<file path="src/rtl/rom_stream_reader.sv">
`default_nettype none
// ============================================================================
// Module   : rom_stream_reader
// Purpose  : Walks consecutive addresses of a 1-cycle-latency ROM and delivers
//            the words as a valid/ready stream with backpressure.
// Revision : 1.0 - initial release
// ============================================================================
module rom_stream_reader #(
    parameter int ROMDEPTH = 16,
    parameter int WORDSIZE = 16,
    localparam int AW = $clog2(ROMDEPTH)
) (
    input  logic                CLK,
    input  logic                RST,
    input  logic                start,
    input  logic [AW-1:0]       base_addr,
    input  logic [AW:0]         count,
    output logic                busy,
    output logic                done,
    output logic [AW-1:0]       rom_addr,
    input  logic [WORDSIZE-1:0] rom_data,
    output logic                out_valid,
    input  logic                out_ready,
    output logic [WORDSIZE-1:0] out_data,
    output logic                out_last
);

    localparam logic [1:0]    c_ST_IDLE = 2'd0;
    localparam logic [1:0]    c_ST_RUN  = 2'd1;
    localparam logic [1:0]    c_ST_FIN  = 2'd2;
    localparam logic [AW-1:0] c_PTR_MAX = AW'(ROMDEPTH - 1);

    logic [1:0]          r_state;
    logic [1:0]          w_state_next;
    logic [AW:0]         r_count;
    logic [AW-1:0]       r_ptr;
    logic [AW:0]         r_issued;
    logic                r_inflight;
    logic                r_inflight_last;
    logic [1:0]          r_fifo_cnt;
    logic [WORDSIZE-1:0] r_head_data;
    logic                r_head_last;
    logic [WORDSIZE-1:0] r_tail_data;
    logic                r_tail_last;

    logic                w_accept;
    logic                w_push;
    logic                w_pop;
    logic                w_issue;
    logic [2:0]          w_occ_next;

    assign w_accept  = (r_state == c_ST_IDLE) && start;
    assign out_valid = (r_fifo_cnt != 2'd0);
    assign w_pop     = out_valid && out_ready;
    assign w_push    = r_inflight;

    // Occupancy after this edge, counting a same-cycle pop; one slot must
    // remain for the word a new issue would bring back, keeping 1 word/cycle.
    assign w_occ_next = {1'b0, r_fifo_cnt} + {2'b00, r_inflight} - {2'b00, w_pop};
    assign w_issue    = (r_state == c_ST_RUN) && (r_issued < r_count) && (w_occ_next <= 3'd1);

    assign rom_addr = r_ptr;
    assign out_data = r_head_data;
    assign out_last = r_head_last;

    always_ff @(posedge CLK or posedge RST) begin
        if (RST) begin
            r_state <= c_ST_IDLE;
        end else begin
            r_state <= w_state_next;
        end
    end

    always_comb begin
        w_state_next = r_state;
        case (r_state)
            c_ST_IDLE: begin
                if (start) begin
                    w_state_next = (count != '0) ? c_ST_RUN : c_ST_FIN;
                end
            end
            c_ST_RUN: begin
                if (w_pop && r_head_last) begin
                    w_state_next = c_ST_FIN;
                end
            end
            c_ST_FIN: w_state_next = c_ST_IDLE;
            default:  w_state_next = c_ST_IDLE;
        endcase
    end

    always_comb begin
        busy = (r_state == c_ST_RUN) || (r_state == c_ST_FIN);
        done = (r_state == c_ST_FIN);
    end

    always_ff @(posedge CLK or posedge RST) begin
        if (RST) begin
            r_count         <= '0;
            r_ptr           <= '0;
            r_issued        <= '0;
            r_inflight      <= 1'b0;
            r_inflight_last <= 1'b0;
        end else begin
            if (w_accept) begin
                r_count  <= count;
                r_ptr    <= base_addr;
                r_issued <= '0;
            end else if (w_issue) begin
                r_ptr    <= (r_ptr == c_PTR_MAX) ? '0 : r_ptr + 1'b1;
                r_issued <= r_issued + 1'b1;
            end
            r_inflight <= w_issue;
            if (w_issue) begin
                r_inflight_last <= (r_issued == r_count - (AW+1)'(1));
            end
        end
    end

    // Two-entry FIFO held as explicit head/tail registers; head drives the stream.
    always_ff @(posedge CLK or posedge RST) begin
        if (RST) begin
            r_fifo_cnt  <= 2'd0;
            r_head_data <= '0;
            r_head_last <= 1'b0;
            r_tail_data <= '0;
            r_tail_last <= 1'b0;
        end else begin
            case ({w_push, w_pop})
                2'b10: begin
                    if (r_fifo_cnt == 2'd0) begin
                        r_head_data <= rom_data;
                        r_head_last <= r_inflight_last;
                    end else begin
                        r_tail_data <= rom_data;
                        r_tail_last <= r_inflight_last;
                    end
                    r_fifo_cnt <= r_fifo_cnt + 2'd1;
                end
                2'b01: begin
                    r_head_data <= r_tail_data;
                    r_head_last <= r_tail_last;
                    r_fifo_cnt  <= r_fifo_cnt - 2'd1;
                end
                2'b11: begin
                    if (r_fifo_cnt == 2'd1) begin
                        r_head_data <= rom_data;
                        r_head_last <= r_inflight_last;
                    end else begin
                        r_head_data <= r_tail_data;
                        r_head_last <= r_tail_last;
                        r_tail_data <= rom_data;
                        r_tail_last <= r_inflight_last;
                    end
                end
                default: ;
            endcase
        end
    end

    a_no_overflow: assert property (@(posedge CLK) disable iff (RST)
        !(w_push && !w_pop && (r_fifo_cnt == 2'd2)));
    a_occupancy: assert property (@(posedge CLK) disable iff (RST)
        (({1'b0, r_fifo_cnt} + {2'b00, r_inflight}) <= 3'd2));

endmodule
`default_nettype wire

</file>
<file path="config.mk">
export PLATFORM = ihp-sg13g2
export DESIGN_NAME = rom_stream_reader
export DESIGN_NICKNAME = d
export VERILOG_FILES = /design/src/rtl/rom_stream_reader.sv
export SDC_FILE = /design/constraint.sdc
export NUM_CORES = 1
export LEC_CHECK = 0
export ABC_AREA = 1
export BUFFER_PORTS_ARGS = -buffer_cell sg13g2_buf_2
export CORE_ASPECT_RATIO = 1.5
export CORE_MARGIN = 20
export CORE_UTILIZATION = 55
export DETAILED_ROUTE_END_ITERATION = 7
export PLACE_DENSITY = 0.89
export SYNTH_ARGS = -nofsm -noshare
export SYNTH_HDL_FRONTEND = slang
export SYNTH_SLANG_ARGS = --single-unit
</file>
<file path="constraint.sdc">
create_clock -name CLK -period 1.5 [get_ports CLK]
set_clock_uncertainty 0.2 [all_clocks]
set_input_delay 0 -clock CLK [delete_from_list [all_inputs] [get_ports CLK]]
set_output_delay 0 -clock CLK [all_outputs]
set_load 0.02 [all_outputs]
</file>
; ---- After elaboration in Yosys (flattened, before gate mapping)
; Index checks and enable logic that the tools add are counted.
[word_totals]
word_cells = 72
input_bits = 29
regBits = 54
output_inout_bits = 24
[classes]
reduce_logical = 17
n_eq_ne = 13
addsub = 7
n_lt_le_gt_ge = 2
mux = 22
[ops]
columns = operator, n
row1 = $mux W16, 4
row2 = $pmux W16 S3, 1
row3 = $pmux W16 S2, 1
row4 = $mux W4, 3
row5 = $mux W5, 2
row6 = $ne A2 B2 Y1 const B, 4
row7 = $pmux W2 S2, 2
row8 = $reduce_bool A2 Y1, 4
row9 = $eq A2 B1 Y1 const B, 3
row10 = $eq A2 B2 Y1 const B, 3
row11 = $mux W2, 3
row12 = $add A5 B1 Y5 const B, 1
row13 = $eq A5 B5 Y1, 1
row14 = $logic_and A1 B1 Y1, 5
row15 = $lt A5 B5 Y1, 1
row16 = $reduce_bool A5 Y1, 1
row17 = $sub A5 B1 Y5 const B, 1
row18 = $add A4 B1 Y4 const B, 1
row19 = $eq A4 B4 Y1 const B, 1
row20 = $logic_not A2 Y1, 2
row21 = $mux W1, 4
row22 = $reduce_and A2 Y1, 2
row23 = $add A2 B1 Y3, 1
row24 = $le A3 B1 Y1 const B, 1
row25 = 9 further kinds, 9

; ---- Depth between registers and ports, before layout
; Gate-level depths: netlist (run 1).
[logic_depth]
word_depth = 7
mapped_depth = 11
depth_no_buf = 11

; ---- Worst setup path before layout (run 1)
; No wires, ideal clock.
[synth_timing]
path_type = register to register
from = register r_fifo_cnt[0]
to = register r_head_data[0] (netlist: out_data[0])
arrival_ns = 0.811
synth_period_minus_slack_ns = 1.138
slack_ns = 0.362
path_stages_with_launch = 10
t_required_ns = 1.173
cell_sequence = dfrbpq_1 > inv_2 > nand2_2 > nand2_2 > inv_2 > nand2_2 > inv_4 > buf_8 > a21oi_1 > a22oi_1
[synth_between]
elab_chain_cells = 5
word_cells_on_any_way = 12
cone_classes = eq/ne: 5 / mux: 2 / reduce/logical: 5
[synth_lines]
columns = element, line_no
row1 = from (decl), 40  ; logic [1:0] r_fifo_cnt;
row2 = from (signal assigned), 138  ; r_fifo_cnt <= r_fifo_cnt + 2'd1;
row3 = from (signal assigned), 143  ; r_fifo_cnt <= r_fifo_cnt - 2'd1;
row4 = $reduce_bool A2 Y1 (*), 53  ; assign out_valid = (r_fifo_cnt != 2'd0);
row5 = named net out_valid, 22  ; output logic out_valid,
row6 = $logic_and A1 B1 Y1 (*), 54  ; assign w_pop = out_valid && out_ready;
row7 = $eq A2 B2 Y1 / $eq A2 B1 Y1 (equally long branches), 129  ; case ({w_push, w_pop})
row8 = $ne A2 B2 Y1 (no line) / $reduce_bool A3 Y1 (equally long branches), --
row9 = $reduce_and A2 Y1 (no line), --
row10 = to (signal assigned), 132  ; r_head_data <= rom_data;
row11 = to (signal assigned), 141  ; r_head_data <= r_tail_data;
row12 = to (signal assigned), 147  ; r_head_data <= rom_data;
row13 = to (decl), 41  ; logic [WORDSIZE-1:0] r_head_data;
; The timed path passes the listed nets; every way through them passes the cells marked *.
; A chain may end at the register's enable or synchronous reset.

; ---- Final worst setup path (run 1)
[layout_timing]
from = register r_state[0]
to = register r_count[3]
[layout_between]
elab_chain_cells = 2
[layout_lines]
columns = element, line_no
row1 = from (decl), 33  ; logic [1:0] r_state;
row2 = from (signal assigned), 68  ; r_state <= c_ST_IDLE;
row3 = from (signal assigned), 70  ; r_state <= w_state_next;
row4 = $logic_not A2 Y1, 52  ; assign w_accept = (r_state == c_ST_IDLE) && start;
row5 = $logic_and A1 B1 Y1, 52
row6 = to (signal assigned), 106  ; r_count <= count;
row7 = to (decl), 35  ; logic [AW:0] r_count;
; No other way between the ends.

==> flow_summary.json, run 1 <==
{
  "gr-usage-metal3": 0.0970,
  "outcome": "finished, final reports clean",
  "metal4_usage": 0.00107,
  "core_area_um2": 8310,
  "critPathKind": "flip-flop to flip-flop",
  "place_ws_ps": 185,
  "first_iter_violations": 153,
  "final_antenna_net_count": 0,
  "leakage_nw": 191,
  "ys_ff_latch": 54,
  "hold_viol_final": 0,
  "setup_violations": 0,
  "dieWidth_um": 116,
  "synth_comb_area_leader": "simple AND/OR/NAND/NOR gates",
  "drive_above_1_share": 0.206,
  "syn_inst": 294,
  "clock_path_buffers": 2,
  "io_pins": 53,
  "ir_drop_uv": 4280,
  "grt_usage": 0.0723,
  "crit_required_ps": 1420,
  "crit_arrival_ps": 1300,
  "setup_ws_ps": 115,
  "crit_path_end_kind": "flip-flop",
  "first_pass_iters": 4,
  "fin_tns_setup_ps": 0,
  "start_util": 0.578,
  "yosysTopAreaCell": "dfrbpq_1",
  "seq_area_frac_synth": 0.551,
  "nets": 432,
  "drc": 0,
  "grt_pass1_vias": 2322,
  "grt_max_degree": 9,
  "layout_min_cycle_time_ps": 1390,
  "synth_top_area_frac": 0.551,
  "wl_mm": 9.05,
  "synth_xor_xnor_area_share": 0.0242,
  "fanout_violations": 0,
  "synthTopCellsByArea": "dfrbpq_1, nand2_1, a21oi_1, mux2_1, inv_1",
  "maxCapViolCount": 0,
  "timing.final.crit_share": 0.924,
  "gp_congestion": 0.559,
  "busiest_layer": "Metal2",
  "max_freq_mhz": 722,
  "synth-simple-area-share": 0.170,
  "ys.flop_type": "dfrbpq_1",
  "globalRouteOverflowTotal": 0,
  "total_power_w": 0.00354,
  "port_buffers": 52,
  "tapCellCount": 0,
  "cts_made_buffers": 9,
  "yosysMostFrequentCell": "nand2_1",
  "wl_per_cell_um": 22.5,
  "use_metal2": 0.206,
  "start_kind": "flip-flop",
  "cts-root-buf": "buf_4",
  "vias": 2285,
  "dieArea_um2": 18000,
  "final_util": 0.724,
  "syn-cell-area_um2": 4800,
  "hpwl_mm": 6.78,
  "avgSynthCellArea_um2": 16.3,
  "critPathMaxStageDelay_ps": 380,
  "cp_slowest_cell": "dlygate4sd3_1",
  "power_density_nw_per_um2": 589,
  "grt_pass1_wl_mm": 14.6,
  "hold_path.class": "flip-flop to flip-flop",
  "cts_htree_levels": 3,
  "worstMarginPinSlew_ps": 233,
  "viasPerCell": 5.67,
  "rsz0062_at_grt": "no",
  "clk_latency_ps": 230,
  "synthMuxAreaShare": 0.0453,
  "relSlewSlack": 0.907,
  "area_delta_synth_final_pct": 25.3,
  "yosys_warnings": 1,
  "clk_pin_slew_ps": 50,
  "slew_viol_final": 0,
  "row_count": 29,
  "synth_compound_gate_area_share": 0.131,
  "synth_nets": 323,
  "ys_types": 24,
  "cts_tree": "done",
  "synth_common_cells": "nand2_1, dfrbpq_1, inv_1, a21oi_1, a22oi_1",
  "cp_cell_sequence": "inv_1 -> nand3_1 -> buf_2 -> nor2_1 -> a21oi_1 -> dlygate4sd3_1",
  "clock_sinks": 54,
  "antenna_found_initial": 0,
  "die_h_um": 154,
  "antenna-diode-count": 0,
  "worst-path-max-fanout": 8
}
## final cells by class
| cell class | instances | area [um^2] |
|---|---|---|
| Sequential cell | 54 | 2650 |
| Multi-Input combinational cell | 185 | 1780 |
| Inverter | 44 | 252 |
| Fill cell | 355 | 2300 |
| Clock buffer | 9 | 131 |
| Clock inverter | 2 | 10.9 |
| Timing Repair Buffer | 109 | 1200 |
## logic make-up (layout without fill, tap and decap cells)
| family | Yosys count | count (layout) |
|---|---|---|
| AOI/OAI and AO/OA | 65 | 65 |
| buffers and inverters | 55 | 164 |
| and+or+nand+nor | 100 | 100 |
| xor gates and xnor gates | 8 | 8 |
| DFF | 54 | 54 |
| muxes | 12 | 12 |
## layer usage
| metal | vias to the layer above | wire length, um |
|---|---|---|
| Metal1 | 1228 | - |
| Metal2 | 1006 | 5280 |
| Metal3 | 51 | 3510 |
| Metal4 | 0 | 256 |
| Metal5 | - | 0 |
## report_power, final
group	total, W	switching (W)	internal [W]
sequential	0.00226	0.0000770	0.00218
combinational	0.000770	0.000464	0.000307
clock	0.000517	0.000292	0.000225
total	0.00354	0.000832	0.00271
## worst max-delay path: cells and delay by family (launching register included)
kind                   cells  cell delay (ps)
AOI/OAI and AO/OA          1               40
buffers and inverters      3              590
DFF                        1              210
and+or+nand+nor            2              230
## state kept, by name, summed over array words and instances, names as in the netlist
signal	count
r_state	2
r_tail_last	1
out_last	1
r_fifo_cnt	2
rom_addr	4
r_inflight_last	1
r_tail_data	16
r_issued	5
out_data	16
r_count	5
r_inflight	1
## worst paths after layout
path                         startpoint              end  slack, ps  cells past startpoint
max                          r_state[0]       r_count[3]        110                      6
min                        out_data[13]     out_data[13]        100                      2
max reg2reg                  r_state[0]       r_count[3]        110                      6
min reg2reg                out_data[13]     out_data[13]        100                      2
max in group asynchronous           RST   r_tail_data[3]        430                      5
min in group asynchronous           RST  r_tail_data[13]        220                      3
## metrics by stage
step	cells	hold WS [ps]	cell area (um^2)
after global placement	360	-26.5	5350
final	403	99.6	6020
after CTS	403	102	6010
after global routing	403	113	6020
after detailed placement	360	-23.0	5350
after floorplan	294	-101	4800
## cells in the final DEF (no fill, tap or decap)
cell type / instances
buf_2: 57
nand2_1: 56
dfrbpq_1: 54
inv_1: 41
dlygate4sd3_1: 32
a21oi_1: 29
a22oi_1: 19
buf_1: 19
o21ai_1: 16
nand3_1: 13
mux2_1: 12
nand2_2: 10
nor2_1: 9
buf_4: 9
xnor2_1: 8
inv_2: 4
nand2b_1: 4
nor3_1: 3
nor2b_1: 2
a21o_1: 1
inv_4: 1
nand3b_1: 1
nor2_2: 1
nand4_1: 1
buf_8: 1
## timing repair
action	in CTS	in global routing
endpoints found under the setup margin	0	1
endpoints found under the hold margin	56	0
hold buffers	32	0
setup buffers	0	0
gates resized for setup	0	1
Note: power is estimated with default switching activity, not from simulation.
==> inputs of run 2 (changes only) <==
--- a/config.mk
+++ b/config.mk
@@ -7,11 +7,14 @@
 export LEC_CHECK = 0
 export ABC_AREA = 1
 export BUFFER_PORTS_ARGS = -buffer_cell sg13g2_buf_2
+export CELL_PAD_IN_SITES_DETAIL_PLACEMENT = 1
+export CELL_PAD_IN_SITES_GLOBAL_PLACEMENT = 1
 export CORE_ASPECT_RATIO = 1.5
 export CORE_MARGIN = 20
-export CORE_UTILIZATION = 55
+export CORE_UTILIZATION = 44
 export DETAILED_ROUTE_END_ITERATION = 7
 export PLACE_DENSITY = 0.89
+export REMOVE_ABC_BUFFERS = 1
 export SYNTH_ARGS = -nofsm -noshare
 export SYNTH_HDL_FRONTEND = slang
 export SYNTH_SLANG_ARGS = --single-unit
==> run 2 against run 1 <==
  * Sequential power barely moved
  * Final cell count is 0.25% lower
  * Die area up 17%
  * Power up 2.8%
  * Sequential share of layout area shrank 0.066 points
  * Hold slack better by 4.1 ps
  * Clock-buffer cell count is the same
  * Critical path type is now input port to flip-flop
  * Cell area increased by 0.15%
  * Clock power grew 2%
  * Via count rose by 3.2%
  * Combinational power is 11% higher
==> flow_summary.json, run 2 (synthesized netlist as in run 1, its figures left out) <==
{
  "setup_violations": 0,
  "combPwrFrac": 0.236,
  "nets": 431,
  "die_h_um": 168,
  "antenna_found_initial": 0,
  "start_kind": "input port",
  "clk_latency_ps": 240,
  "vias": 2357,
  "outcome": "finished, final reports clean",
  "clk_pin_slew_ps": 50,
  "timing.final.crit_share": 0.923,
  "area_delta_synth_final_pct": 25.5,
  "worstMarginPinSlew_ps": 237,
  "first_pass_iters": 4,
  "first_iter_violations": 84,
  "wl_mm": 10.4,
  "clock_path_buffers": 2,
  "critPathMaxStageDelay_ps": 360,
  "final_antenna_net_count": 0,
  "critPathKind": "input port to flip-flop",
  "ir_drop_uv": 3690,
  "hold_viol_final": 0,
  "fanout_violations": 0,
  "cts_tree": "done",
  "cts_htree_levels": 3,
  "port_buffers": 52,
  "layout_common_cells": "nand2_1, buf_2, dfrbpq_1, inv_1, a21oi_1",
  "switching_share": 0.241,
  "grt_pass1_wl_mm": 16.6,
  "power_density_nw_per_um2": 604,
  "pwr-share-seq": 0.620,
  "cp_cell_sequence": "dlygate4sd3_1 -> buf_2 -> inv_1 -> a21oi_1 -> nor2b_1 -> buf_2 -> buf_4 -> buf_1 -> nand2_1 -> o21ai_1",
  "setup_ws_ps": 116,
  "cp_slowest_cell": "dlygate4sd3_1",
  "hpwl_mm": 7.73,
  "crit_family": "buffers and inverters",
  "p_int_w": 0.00276,
  "hold_slack_ps": 104,
  "gp_congestion": 0.512,
  "grt_pass1_vias": 2501,
  "dieArea_um2": 21000,
  "core_area_um2": 10600,
  "clockPowerShare": 0.145,
  "switching_power_w": 0.000878,
  "maxCapViolCount": 0,
  "cts_made_buffers": 9,
  "leakage_nw": 284,
  "layout_commonest_cell": "nand2_1",
  "hold_path.class": "flip-flop to flip-flop",
  "wl_per_cell_um": 25.8,
  "grt_max_degree": 9,
  "total_power_w": 0.00364,
  "place_ws_ps": 151,
  "crit_arrival_ps": 1300,
  "globalRouteOverflowTotal": 0,
  "clock_sinks": 54,
  "cts-root-buf": "buf_4",
  "worst-path-max-fanout": 8,
  "rsz0062_at_grt": "no",
  "cp_num_buf_inv": 6,
  "drive_above_1_share": 0.211,
  "row_count": 33,
  "viasPerCell": 5.86,
  "crit_required_ps": 1420,
  "tapCellCount": 0,
  "grt_usage": 0.0707,
  "crit_top_cell": "buf_2",
  "cts_setup_buffers": 0,
  "fin_cells": 402,
  "final_util": 0.569,
  "relSlewSlack": 0.905,
  "max_freq_mhz": 723,
  "antenna-diode-count": 0,
  "crit_path_end_kind": "flip-flop",
  "io_pins": 53,
  "slew_viol_final": 0,
  "drc": 0,
  "dp_cells": 363,
  "dieWidth_um": 125,
  "start_util": 0.453,
  "layout_min_cycle_time_ps": 1380
}
[run 2: changes by cell type in the layout (fill, tap and decap cells not counted), sizes merged]
cell / delta
buf: +3
dlygate4sd3: -4
[run 2: layout make-up]
| class | count | area (um^2) |
|---|---|---|
| clock buffers | 9 | 131 |
| multi-input cells | 185 | 1780 |
| flip-flops and latches | 54 | 2650 |
| repair buffers | 108 | 1210 |
| clock inverters | 2 | 10.9 |
| inverters | 44 | 252 |
| fillers | 713 | 4570 |
[run 2: path summary, 6_finish.rpt]
kind                                    to     startpoint  slack (ps)  depth (start not counted)
max in group asynchronous      out_data[2]            RST         400                          5
min reg2reg                   out_data[10]   out_data[10]         100                          2
max                        r_tail_data[15]      out_ready         120                         10
max reg2reg                    out_data[8]  r_fifo_cnt[0]         120                          9
min in group asynchronous  r_inflight_last            RST         260                          3
min                           out_data[10]   out_data[10]         100                          2
[run 2: metal layers]
layer / global-route usage / routed length (um)
Metal2: 0.208 / 6260
Metal3: 0.0888 / 3870
Metal4: 0.00111 / 223
Metal5: 0 / 0
[run 2: power groups by stage]
| stage | registers, W | logic [W] | clock network [W] |
|---|---|---|---|
| floorplan | 0.00239 | 0.000289 | 0 |
| global placement | 0.00227 | 0.000772 | 0 |
| detailed placement | 0.00228 | 0.000805 | 0 |
| CTS | 0.00225 | 0.000854 | 0.000544 |
| global route | 0.00227 | 0.000939 | 0.000592 |
| finish | 0.00226 | 0.000858 | 0.000527 |
[run 2: worst reg2reg max path, stage delays in order, from the launching register on]
cell and delay [ps]:
dfrbpq_1 240, inv_2 70, nand2_2 50, nand2_2 70, inv_2 50, nand2_2 140, inv_4 50, buf_1 160
a21oi_1 100, a22oi_1 120
[run 2: what timing repair did]
action	4_1_cts	5_1_grt
hold endpoints to repair	49	0
gates resized for setup	0	0
hold buffers	28	0
[run 2: metrics by stage]
stage | instance area (um^2) | setup TNS (ps)
after floorplan | 4670 | -1850
after detailed placement | 5430 | 0
after global routing | 6030 | 0
after global placement | 5430 | 0
after CTS | 6030 | 0
final | 6030 | 0
